--- src/rtl/tone_decoder_pkg.sv ---
// tone_decoder_pkg
// Shared definitions for the speaker-line tone decoder.
//   NUM_NOTES    number of entries in the octave-4 note table
//   NOTE_W       width of a note index
//   PERIOD_W     width of a note-table period entry
//   stateT       decoder FSM states
//   periodT      one note-table period entry
//   NOTE_PERIOD  full periods of C4..B4 in 12 MHz clock cycles; the tone
//                generator uses the same table, so both ends agree
package tone_decoder_pkg;

  localparam int NUM_NOTES = 12;
  localparam int NOTE_W    = 4;
  localparam int PERIOD_W  = 17;

  typedef enum logic [1:0] {
    SILENT,
    ARMED,
    SCAN
  } stateT;

  typedef logic [PERIOD_W-1:0] periodT;

  localparam periodT NOTE_PERIOD [NUM_NOTES] = '{
    17'd45866, 17'd43293, 17'd40864, 17'd38569,
    17'd36404, 17'd34361, 17'd32433, 17'd30612,
    17'd28895, 17'd27273, 17'd25742, 17'd24297
  };

endpackage

--- src/rtl/speaker_edge_sync.sv ---
// speaker_edge_sync
// Brings the asynchronous speaker pin into the clk domain and flags its
// rising edges.
//   clk         system clock
//   rst         asynchronous reset, active-high
//   speaker_in  raw speaker square wave, asynchronous to clk
//   rise_pulse  one-cycle pulse, two cycles after the pin rises
module speaker_edge_sync
  import tone_decoder_pkg::*;
(
  input  logic clk,
  input  logic rst,
  input  logic speaker_in,
  output logic rise_pulse
);

  logic syncMeta;
  logic syncOut;
  logic syncPrev;

  // Two flops to settle metastability, then a third copy one cycle older so
  // the rising edge can be seen as "now high, previously low".
  always_ff @(posedge clk or posedge rst) begin
    if (rst) begin
      syncMeta <= 1'b0;
      syncOut  <= 1'b0;
      syncPrev <= 1'b0;
    end else begin
      syncMeta <= speaker_in;
      syncOut  <= syncMeta;
      syncPrev <= syncOut;
    end
  end

  assign rise_pulse = syncOut & ~syncPrev;

endmodule

--- src/rtl/tone_decoder.sv ---
// tone_decoder
// Measures the period of the speaker square wave, matches it against the
// octave-4 note table one entry per cycle, and reports a debounced note.
//   clk          system clock, 12 MHz
//   rst          asynchronous reset, active-high
//   speaker_in   tone square wave, asynchronous
//   note         0=C4 .. 11=B4; 0 while silent
//   note_valid   a stable recognised tone is present
//   note_change  one-cycle pulse when note_valid rises or the note changes
//   period       last measured full period in cycles
module tone_decoder
  import tone_decoder_pkg::*;
#(
  parameter int     CNT_W     = 17,
  parameter int     TIMEOUT   = 120000,
  parameter int     TOL_SHIFT = 6,
  parameter int     STABLE_N  = 3,
  parameter periodT NOTE_TABLE [NUM_NOTES] = NOTE_PERIOD
) (
  input  logic              clk,
  input  logic              rst,
  input  logic              speaker_in,
  output logic [NOTE_W-1:0] note,
  output logic              note_valid,
  output logic              note_change,
  output logic [CNT_W-1:0]  period
);

  localparam int STB_W = $clog2(STABLE_N + 1);
  localparam logic [CNT_W-1:0]  TIMEOUT_C = CNT_W'(TIMEOUT);
  localparam logic [NOTE_W-1:0] LAST_IDX  = NOTE_W'(NUM_NOTES - 1);
  localparam logic [STB_W-1:0]  STB_MAX   = STB_W'(STABLE_N);
  localparam logic [STB_W-1:0]  STB_ONE   = STB_W'(1);

  logic              risePulse;
  logic [CNT_W-1:0]  counter;
  stateT             state;
  stateT             nextState;
  logic              latchPeriod;
  logic              timeoutHit;
  logic              clearOnTimeout;
  logic              scanLast;

  logic [NOTE_W-1:0] scanIdx;
  logic              scanHit;
  logic [NOTE_W-1:0] hitIdx;
  logic [CNT_W-1:0]  refPeriod;
  logic [CNT_W-1:0]  absDiff;
  logic              entryHit;

  logic              resultReady;
  logic              resultHit;
  logic [NOTE_W-1:0] resultIdx;
  logic              candHit;
  logic [NOTE_W-1:0] candIdx;
  logic [STB_W-1:0]  stableCount;
  logic              sameResult;
  logic [STB_W-1:0]  nextCount;

  speaker_edge_sync edgeSync (
    .clk        (clk),
    .rst        (rst),
    .speaker_in (speaker_in),
    .rise_pulse (risePulse)
  );

  // Cycles since the last rising edge. Saturating rather than wrapping keeps
  // a silent line parked at the timeout value instead of aliasing into a
  // plausible-looking period.
  always_ff @(posedge clk or posedge rst) begin
    if (rst) begin
      counter <= '0;
    end else if (risePulse) begin
      counter <= '0;
    end else if (counter != TIMEOUT_C) begin
      counter <= counter + 1'b1;
    end
  end

  // An edge in the same cycle as the timeout wins, so the timeout only counts
  // when there is no rise. SCAN ignores it; the scan finishes into ARMED and
  // the saturated counter then times out from there.
  assign timeoutHit     = (counter == TIMEOUT_C) && !risePulse;
  assign clearOnTimeout = timeoutHit && (state != SCAN);
  assign scanLast       = (state == SCAN) && (scanIdx == LAST_IDX);

  // State register for the SILENT -> ARMED -> SCAN loop.
  always_ff @(posedge clk or posedge rst) begin
    if (rst) begin
      state <= SILENT;
    end else begin
      state <= nextState;
    end
  end

  // Next-state logic. The first edge after silence only arms the decoder,
  // because there is no earlier edge to measure from. Edges arriving during
  // a scan are not measured; the counter still restarts on them.
  always_comb begin
    nextState   = state;
    latchPeriod = 1'b0;
    case (state)
      SILENT: begin
        if (risePulse) begin
          nextState = ARMED;
        end
      end
      ARMED: begin
        if (risePulse) begin
          nextState   = SCAN;
          latchPeriod = 1'b1;
        end else if (timeoutHit) begin
          nextState = SILENT;
        end
      end
      SCAN: begin
        if (scanLast) begin
          nextState = ARMED;
        end
      end
      default: begin
        nextState = SILENT;
      end
    endcase
  end

  // Tolerance test for the table entry under scan. The absolute difference
  // picks whichever subtraction cannot underflow, so everything stays
  // unsigned in CNT_W bits.
  always_comb begin
    refPeriod = CNT_W'(NOTE_TABLE[scanIdx]);
    if (period >= refPeriod) begin
      absDiff = period - refPeriod;
    end else begin
      absDiff = refPeriod - period;
    end
    entryHit = (absDiff <= (refPeriod >> TOL_SHIFT));
  end

  // Period latch and the twelve-cycle table walk. The first matching entry
  // is kept; the finished result is handed to the debouncer one cycle after
  // the last compare. A miss is recorded with index 0 so that any two misses
  // compare equal in the debouncer.
  always_ff @(posedge clk or posedge rst) begin
    if (rst) begin
      period      <= '0;
      scanIdx     <= '0;
      scanHit     <= 1'b0;
      hitIdx      <= '0;
      resultReady <= 1'b0;
      resultHit   <= 1'b0;
      resultIdx   <= '0;
    end else begin
      resultReady <= 1'b0;
      if (latchPeriod) begin
        period  <= counter + 1'b1;
        scanIdx <= '0;
        scanHit <= 1'b0;
        hitIdx  <= '0;
      end else if (state == SCAN) begin
        if (entryHit && !scanHit) begin
          scanHit <= 1'b1;
          hitIdx  <= scanIdx;
        end
        if (scanLast) begin
          resultReady <= 1'b1;
          resultHit   <= scanHit || entryHit;
          if (scanHit) begin
            resultIdx <= hitIdx;
          end else if (entryHit) begin
            resultIdx <= scanIdx;
          end else begin
            resultIdx <= '0;
          end
        end else begin
          scanIdx <= scanIdx + 1'b1;
        end
      end
    end
  end

  // Repeat-count bookkeeping for the debouncer: a result that matches the
  // current candidate extends its run, anything else starts a new run of one.
  always_comb begin
    sameResult = (resultHit == candHit) && (resultIdx == candIdx);
    nextCount  = STB_ONE;
    if (sameResult) begin
      if (stableCount == STB_MAX) begin
        nextCount = STB_MAX;
      end else begin
        nextCount = stableCount + 1'b1;
      end
    end
  end

  // Debouncer and output registers. The outputs only move once a result has
  // been seen STABLE_N times in a row, so a single glitched period never
  // disturbs a valid note. A timeout silences the outputs without a pulse
  // and takes priority over a result landing in the same cycle.
  always_ff @(posedge clk or posedge rst) begin
    if (rst) begin
      candHit     <= 1'b0;
      candIdx     <= '0;
      stableCount <= '0;
      note        <= '0;
      note_valid  <= 1'b0;
      note_change <= 1'b0;
    end else begin
      note_change <= 1'b0;
      if (resultReady) begin
        candHit     <= resultHit;
        candIdx     <= resultIdx;
        stableCount <= nextCount;
        if (nextCount == STB_MAX) begin
          if (resultHit) begin
            note       <= resultIdx;
            note_valid <= 1'b1;
            if (!note_valid || (note != resultIdx)) begin
              note_change <= 1'b1;
            end
          end else begin
            note       <= '0;
            note_valid <= 1'b0;
          end
        end
      end
      if (clearOnTimeout) begin
        note        <= '0;
        note_valid  <= 1'b0;
        note_change <= 1'b0;
        stableCount <= '0;
      end
    end
  end

endmodule
--- config.mk ---
export PLATFORM = ihp-sg13g2
export DESIGN_NAME = tone_decoder
export DESIGN_NICKNAME = d
export VERILOG_FILES = /design/src/rtl/tone_decoder_pkg.sv /design/src/rtl/speaker_edge_sync.sv /design/src/rtl/tone_decoder.sv
export SDC_FILE = /design/constraint.sdc
export NUM_CORES = 1
export LEC_CHECK = 0
export BUFFER_PORTS_ARGS = -buffer_cell sg13g2_buf_4
export CAP_MARGIN = 15
export CORE_MARGIN = 20
export CORE_UTILIZATION = 40
export DETAILED_ROUTE_END_ITERATION = 7
export PLACE_DENSITY = 0.53
export SYNTH_ARGS = -nofsm -noshare
export SYNTH_HDL_FRONTEND = slang
export SYNTH_SLANG_ARGS = --single-unit
--- constraint.sdc ---
create_clock -name clk -period 3.1 [get_ports clk]
set_clock_uncertainty 0.05 [all_clocks]
set_input_delay 0.31 -clock clk [delete_from_list [all_inputs] [get_ports clk]]
set_output_delay 0.31 -clock clk [all_outputs]
set_load 0.05 [all_outputs]
---- After elaboration in Yosys (flattened, before gate mapping) ----
Memory sizes are Yosys's and may differ from the RTL's.
Index checks and enable logic that the tools add are counted.
storage, ports and cells
  bits in registers ....................... 67
  ROM bits ................................ 272
  word-level logic and storage cells ...... 110
  memories ................................ 1
  bits in latches ......................... 0
  output and inout bits ................... 23
  memory bits (writable) .................. 0
operators by class
  multiply operators ...................... 0
  divide/modulo/power cells ............... 0
  add/sub/neg operators ................... 5
  reduce and logical (&&, ||, !) cells .... 21
  $lt $le $gt $ge ......................... 3
  multiplexer cells ....................... 43
  bitwise gates (word level) .............. 4
  shift operators ......................... 0
  eq/ne operators ......................... 15
memory list
  name             words  width  rd ports  clocked after Yosys merged registers in  write ports  RTL line             source
  (no name shown)  16     17     1         0                                        0            tone_decoder.sv:131  refPeriod = CNT_W'(NOTE_TABLE[scanIdx]);
operators with widths
  cell                   number
  $mux 17                5
  $mux 4                 12
  $sub 17x17->17         2
  $add 17x1->17 const B  1
  $eq 17x17->1 const B   1
  $ge 17x17->1           1
  $le 17x11->1           1
  $mux 1                 17
  $ne 17x17->1 const B   1
  $mux 2                 8
  $reduce_bool 2->1      5
  $ne 2x2->1 const B     4
  $eq 2x2->1 const B     3
  $pmux 2 s3             1
  $reduce_and 2->1       3
  $reduce_and 3->1       2
  $ge 5x5->1 const B     1
  $logic_and 1x1->1      5
  $not 4->5              1
  $add 4x1->4 const B    1
  $eq 4x4->1             1
  $eq 4x4->1 const B     1
  $ne 4x4->1             1
  $logic_not 1->1        3
  other kinds (8)        10

---- Longest topological paths before layout ----
Gate-level depths: netlist of the first run.
  depth after elaboration ................. 11
  gate-level depth with buffers ........... 23

---- Cells and area by module ----
A second synthesis of the first run with hierarchy kept.
unflattened totals
  cell total of the unflattened synthesis .. 1,036
  area, all modules ....................... 13,314.5 um2
by module, submodules not included
  module             cells an instance  area an instance (um2)  sequential area each (um2)  times used
  tone_decoder       1,031              13,149.4                3,135.3                     1
  speaker_edge_sync  5                  165.1                   147.0                       1

---- Worst setup path after synthesis of the first run ----
OpenSTA, ideal clock, no wires.
  kind .................................... reg2reg
  start ................................... reg period[2]
  end ..................................... reg hitIdx[1]
  period minus slack after synthesis ...... 2,895 ps
  arrival ................................. 2,727 ps
  data required time ...................... 2,932 ps
  setup slack ............................. 205 ps
  cell stages (with the launch flop) ...... 18
  library setup time ...................... 118 ps
  cell sequence ........................... dfrbpq_1 -> buf_2 -> inv_1 -> and4_1 -> nor4_2 -> a21o_1 -> buf_2 -> a21oi_2 -> and4_1 -> o21ai_1 -> buf_8 -> mux2_1 -> a221oi_1 -> xnor2_1 -> mux2_1 -> nor4_2 -> nand3_1 -> mux2_1
on the way
  longest elaborated chain between the ends .. 6
  elaborated cells between the ends (all ways) .. 8
RTL lines
  element                                       RTL line             source
  start, declared                               tone_decoder.sv:26   output logic [CNT_W-1:0] period
  start signal, assigned                        tone_decoder.sv:156  period <= counter + 1'b1;
  $sub 17x17->17, or another cell as far along  tone_decoder.sv:135  absDiff = refPeriod - period;
  $mux 17 *                                     tone_decoder.sv:132  if (period >= refPeriod) begin
  $le 17x11->1 *                                tone_decoder.sv:137  entryHit = (absDiff <= (refPeriod >> TOL_SHIFT));
  $logic_and 1x1->1 *                           tone_decoder.sv:161  if (entryHit && !scanHit) begin
  $reduce_bool 2->1 (no source line) *          -
  $reduce_and 2->1 (no source line) *           -
  end signal, assigned                          tone_decoder.sv:163  hitIdx <= scanIdx;
  end, declared                                 tone_decoder.sv:46   logic [NOTE_W-1:0] hitIdx;
Every way passes the cells marked *; elsewhere a longest branch is shown, timed or not.
A chain may end at the register's enable or synchronous reset.

---- Final worst setup path of the first run ----
  start ................................... reg scanIdx[0]
  end ..................................... reg hitIdx[2]
on the way
  longest elaborated chain between the ends .. 10
  elaborated cells between the ends (all ways) .. 12
RTL lines
  element                                        RTL line             source
  start, declared                                tone_decoder.sv:44   logic [NOTE_W-1:0] scanIdx;
  start signal, assigned                         tone_decoder.sv:176  scanIdx <= scanIdx + 1'b1;
  $not 4->5 (not written as such) *              tone_decoder.sv:131
  $mem_v2 16x17 *                                -
  $mux 17 (not written as such) * (2 in series)  tone_decoder.sv:131
  $sub 17x17->17, or another cell as far along   tone_decoder.sv:135
  $mux 17                                        tone_decoder.sv:132
  $le 17x11->1 *                                 tone_decoder.sv:137
  $logic_and 1x1->1 *                            tone_decoder.sv:161
  $reduce_bool 2->1 (no source line) *           -
  $reduce_and 2->1 (no source line) *            -
Every way passes the cells marked *; elsewhere a longest branch is shown, timed or not. The select of a mux whose other input is x is not followed.

==> reports/qor.csv, run 1 <==
metric,value,unit
final_cells,1108,
vias_per_cell,6.683,
hpwl,26790,um
hold_buffers,0,
yosys.cell_types.count,37,
ys_ff_latch,67,
cp.required,3220,ps
seq_area_frac_synth,27.19,%
metal4_length,1768,um
syn-num-nets,954,
initial_utilization,40.95,%
ys_warn_count,1,
antenna_found_initial,0,
htreeDepth,4,
slew_headroom,82.14,%
placementRows,45,
routed_wl,32740,um
tightest_slew,447.8,ps
clk_pin_slew,30,ps
syn_area_per_cell,12.69,um^2
startpoint_type,flop,
crit_path_max_fanout,8,
tap_cells,0,
grt_max_degree,17,
firstDrtPassIters,5,
vias,7405,
dieArea,0.04568,mm^2
drv_slew,0,
grt_pass1_wl,49430,um
post-route-min-period,3015,ps
routedWlPerCell,29.55,um
setup_viol,0,
clock_sinks,67,
dp_slack,-0.2076,ps
violations,fanout limit,
worstSetupPathType,reg -> reg,
core_area,0.02947,mm^2
ant_nets,0,
wl_metal2,15220,um
synth.most_common_cell,nor2_1,
syn_inst,951,
status,"complete, but fails checks",
synth_area_leaders,"dfrbpq_1, a21oi_1, o21ai_1",
maxCapViolations,0,
cts_max_path_buffers,2,
endpoint_kind,flop,
die-height,213.7,um
cts_buffers,17,
pin_count,26,
final.period_utilization,97.25,%
hold_slack,58.22,ps
syn_area,0.01207,mm^2
num_antenna_cells,0,
clk_latency,300,ps
dp.cells,1063,
yosysTopAreaCell,dfrbpq_1,
synthFlopType,dfrbpq_1,
layout.nets,1100,
drc,0,
track_usage,9.536,%
grt_pass1_vias,7296,
hold_viol,0,
setup_ws,85.32,ps
synth.top_cells.by_count,"nor2_1, a21oi_1, o21ai_1",
arrival,3140,ps
die_w,213.7,um
drv_fanout,1,
max_freq,331.7,MHz
wl_metal3,15730,um
yosys.area.top_type_share,27.19,%
gp_congestion,0.5197,
clockRootBuffer,buf_8,
rsz0062_at_grt,true,
grt-ovfl-total,0,
cts_tree,built,
io_buffer_count,25,
hp-class,in -> reg,
drt_iter0_drc,464,
drive_gt1_share,11.19,%
area_delta_synth_final,15.81,%
timing repair:
action | in CTS | in global routing
setup buffers | 2 | 13
pin swaps | 2 | 28
endpoints found under the setup margin | 3 | 9
endpoints found under the hold margin | 0 | 0
gates resized for setup | 1 | 33
metal layers:
metal	track usage (%)	part of all wire [%]	vias up
Metal2	21.88	46	3482
Metal1	-	-	3666
Metal3	16.51	48	255
Metal5	0	0.070	-
Metal4	0.3223	5.4	2
cell families after synthesis:
logic type                count (synthesis)  share of synthesized area [%]
AOI/OAI and AO/OA                       279                          23.44
xor gates and xnor gates                 53                          6.374
buffers and inverters                   131                          10.16
DFF                                      67                          27.19
muxes                                    27                          4.059
and+or+nand+nor                         394                          28.77
metrics by stage:
stage	TNS (ps)	cell area (um^2)	utilization [%]
floorplan	0	12070	-
global route	-250.5	13980	47.43
CTS	0	13760	46.68
finish	0	13980	47.43
global placement	-1.403	12920	43.84
detailed placement	-0.2076	12920	43.84
critical path, cell delays in order (launching register included):
cell and delay, ps:
dfrbpq_2 250, buf_2 150, buf_4 130, nor2b_1 60
or2_1 110, o21ai_1 100, o21ai_1 100, o21ai_1 190
buf_2 150, nand2_2 60, o21ai_1 140, buf_8 120
mux2_1 170, a221oi_1 180, buf_2 130, xnor2_1 90
mux2_1 190, nor4_2 120, buf_2 130, buf_2 100
nand4_1 110, a21oi_1 90
registers in the layout, summed over array words and instances, names as in the netlist, 2 cells and up:
name         cells
counter         17
period          17
candIdx          4
hitIdx           4
note             4
resultIdx        4
scanIdx          4
stableCount      2
state            2
final timing paths:
path,start,endpoint,slack [ps],cells past startpoint
min in group asynchronous,rst,counter[0],280,2
worst min-delay path,speaker_in,edgeSync.syncMeta,60,1
max in group asynchronous,rst,edgeSync.syncMeta,1950,5
worst max-delay path,scanIdx[0],hitIdx[2],90,21
worst min register to register,edgeSync.syncMeta,edgeSync.syncOut,140,0
worst max register to register,scanIdx[0],hitIdx[2],90,21
layout by cell type (no fill, tap or decap), types with 33 or more instances in the layout:
cell / n
dfrbpq_1: 64
nand2_1: 68
buf_4: 35
inv_1: 47
a21oi_1: 98
o21ai_1: 96
nand2b_1: 36
buf_2: 33
xnor2_1: 38
nand3_1: 42
nor2_1: 103
buf_1: 144
area by class of cell:
cell class	instances	area [um^2]
fill	1863	15500
multi-input combinational	753	7597
sequential	67	3288
timing repair buffer	221	2065
clock buffer	17	749.3
inverter	37	210.5
clock inverter	13	70.76
Power of run 1 is left out: the tool's default activity adds up to more than one toggle a clock period on the data nets, which glitch-free logic cannot reach.
==> inputs of run 2 (changes only) <==
--- a/config.mk
+++ b/config.mk
@@ -7,10 +7,11 @@
 export LEC_CHECK = 0
 export BUFFER_PORTS_ARGS = -buffer_cell sg13g2_buf_4
 export CAP_MARGIN = 15
+export CORE_ASPECT_RATIO = 0.9
 export CORE_MARGIN = 20
-export CORE_UTILIZATION = 40
+export CORE_UTILIZATION = 23
 export DETAILED_ROUTE_END_ITERATION = 7
-export PLACE_DENSITY = 0.53
+export PLACE_DENSITY = 0.33
 export SYNTH_ARGS = -nofsm -noshare
 export SYNTH_HDL_FRONTEND = slang
 export SYNTH_SLANG_ARGS = --single-unit
==> run 2 against run 1 <==
The run still ends with fanout limit unresolved. First-iteration DRC count fell by 29%. Sequential cell count did not move. Utilization fell by 18 points. Final cell count rose by 8.8%. Wire length rose by 20%. Non-clock buffer count rose by 98. Sequential share of layout area fell by 1.5 points. Hold slack got worse by 1.8 ps. Cell area rose by 6.7%. Global-route usage fell by 2.4 points. Maximum frequency fell by 0.57%.
==> reports/qor.csv, run 2 (synthesis results as in run 1) <==
metric,value,unit
status,"complete, but fails checks",
violations,fanout limit,
drc,0,
startpoint_type,flop,
num_antenna_cells,0,
vias_per_cell,6.306,
startpoint,scanIdx[2],
dieArea,0.07244,mm^2
hold_start,speaker_in,
rrSetupSlack,70,ps
routed_wl,39170,um
post-route-min-period,3032,ps
crit_chain,buf_2 -> nor2_2 -> a22oi_1 -> a21o_1 -> a221oi_1 -> buf_2 -> a21oi_2 -> and4_1 -> o21ai_1 -> buf_2 -> buf_8 -> mux2_1 -> a221oi_1 -> xnor2_1 -> mux2_1 -> nor4_2 -> buf_2 -> buf_2 -> nand4_1 -> a22oi_1,
drive_gt1_share,12.85,%
grt_max_degree,17,
drv_fanout,1,
grt_pass1_wl,57690,um
io_buffer_count,25,
grt_pass1_vias,7699,
path_buf_inv,6,
grt_util_metal2,16.59,%
setup_viol,0,
wl_metal2,19200,um
layout.nets,1198,
metal3_usage,12.14,%
htreeDepth,4,
worst_path_most_repeated_cell,buf_2,
routedWlPerCell,32.48,um
slew_headroom,81.32,%
die_w,281.5,um
final.period_utilization,97.80,%
cts_buffers,17,
maxCapViolations,0,
critPathTopFamily,compound AO/OA/AOI/OAI gates,
drt_iter0_drc,330,
ant_nets,0,
cp.required,3200,ps
max_freq,329.8,MHz
grt-ovfl-total,0,
die-height,257.3,um
vias,7605,
gp_congestion,0.4884,
cts_max_path_buffers,2,
worstHoldPathCells,1,
pin_count,26,
fin_area,0.01491,mm^2
wl_metal3,18620,um
clockRootBuffer,buf_8,
critPathSlowestCell,dfrbpq_2,
n_fill_cell,3595,
clk_pin_slew,30,ps
rsz0062_at_grt,true,
critPathMaxStageDelay,240,ps
track_usage,7.107,%
r2r-start,scanIdx[2],
tightest_slew,468.4,ps
dpl_cell_area,0.01356,mm^2
antenna_found_initial,0,
layout_common_cells,"buf_1, nor2_1, a21oi_1, o21ai_1, nand2_1",
r2r_end,resultIdx[0],
placementRows,56,
firstDrtPassIters,4,
clock_sinks,67,
initial_utilization,23.67,%
arrival,3130,ps
cts_tree,built,
reg2reg_depth,20,
drv_slew,0,
multiInputGateArea,0.007660,mm^2
area_delta_synth_final,23.52,%
metal4_usage,0.1995,%
register_area,0.003290,mm^2
hold_viol,0,
hpwl,32460,um
worstSetupPathType,reg -> reg,
crit_path_max_fanout,7,
hp-class,in -> reg,
top_regs,"counter: 17 flops, period: 17 flops",
core_area,0.05101,mm^2
tap_cells,0,
metal4_length,1338,um
hold_end,edgeSync.syncMeta,
final_common_cell,buf_1,
clk_latency,290,ps
endpoint_kind,flop,
grt.busiest_layer,Metal2,
==> run 2: changes by cell type in the layout (fill, tap and decap cells not counted), sizes merged <==
cell  delta
buf     +98
==> run 2: how the worst max path moves through the flow <==
stage | depth (start not counted) | endpoint | slack, ps
after global placement | 18 | hitIdx[1] | -260
after floorplan | 17 | hitIdx[1] | 200
after CTS | 21 | resultIdx[3] | 1
after global routing | 21 | resultIdx[3] | -190
final | 20 | resultIdx[0] | 70
after detailed placement | 18 | hitIdx[1] | -150
==> run 2: metal layers <==
metal | vias to the layer above | part of all wire [%]
Metal1 | 3874 | -
Metal5 | - | 0.028
Metal3 | 192 | 48
Metal2 | 3537 | 49
Metal4 | 2 | 3.4
==> run 2: area by class of cell <==
class | instances | area share (%)
flip-flops and latches | 67 | 22.06
clock inverters | 13 | 0.4746
clock buffers | 17 | 5.026
repair buffers | 319 | 19.66
multi-input cells | 753 | 51.38
inverters | 37 | 1.399
==> run 2: worst reg2reg max path: stages (launching register included) <==
cell	delay, ps
dfrbpq_2	240
buf_2	110
nor2_2	180
a22oi_1	100
a21o_1	150
a221oi_1	140
buf_2	130
a21oi_2	70
and4_1	130
o21ai_1	90
buf_2	110
buf_8	90
mux2_1	160
a221oi_1	230
xnor2_1	150
mux2_1	190
nor4_2	120
buf_2	140
buf_2	90
nand4_1	110
a22oi_1	110
==> run 2: what timing repair did <==
action	in CTS	in global routing
setup buffers	5	32
pin swaps	7	37
setup endpoints to repair	9	9
hold buffers	0	0
resized for setup	9	40
==> run 2: per-stage QoR <==
step / hold slack, ps / util [%] / TNS, ps / worst slack, ps / std cells
floorplan: 133.6 / - / 0 / 204.9 / 951
global placement: 152.1 / 26.59 / -1873 / -257.6 / 1140
detailed placement: 140.5 / 26.59 / -1090 / -154.8 / 1140
CTS: 42.25 / 28.39 / 0 / 1.175 / 1175
global route: 29.95 / 29.23 / -1278 / -187.2 / 1206
finish: 56.39 / 29.23 / 0 / 68.14 / 1206
Power of run 2 is left out for the same reason.
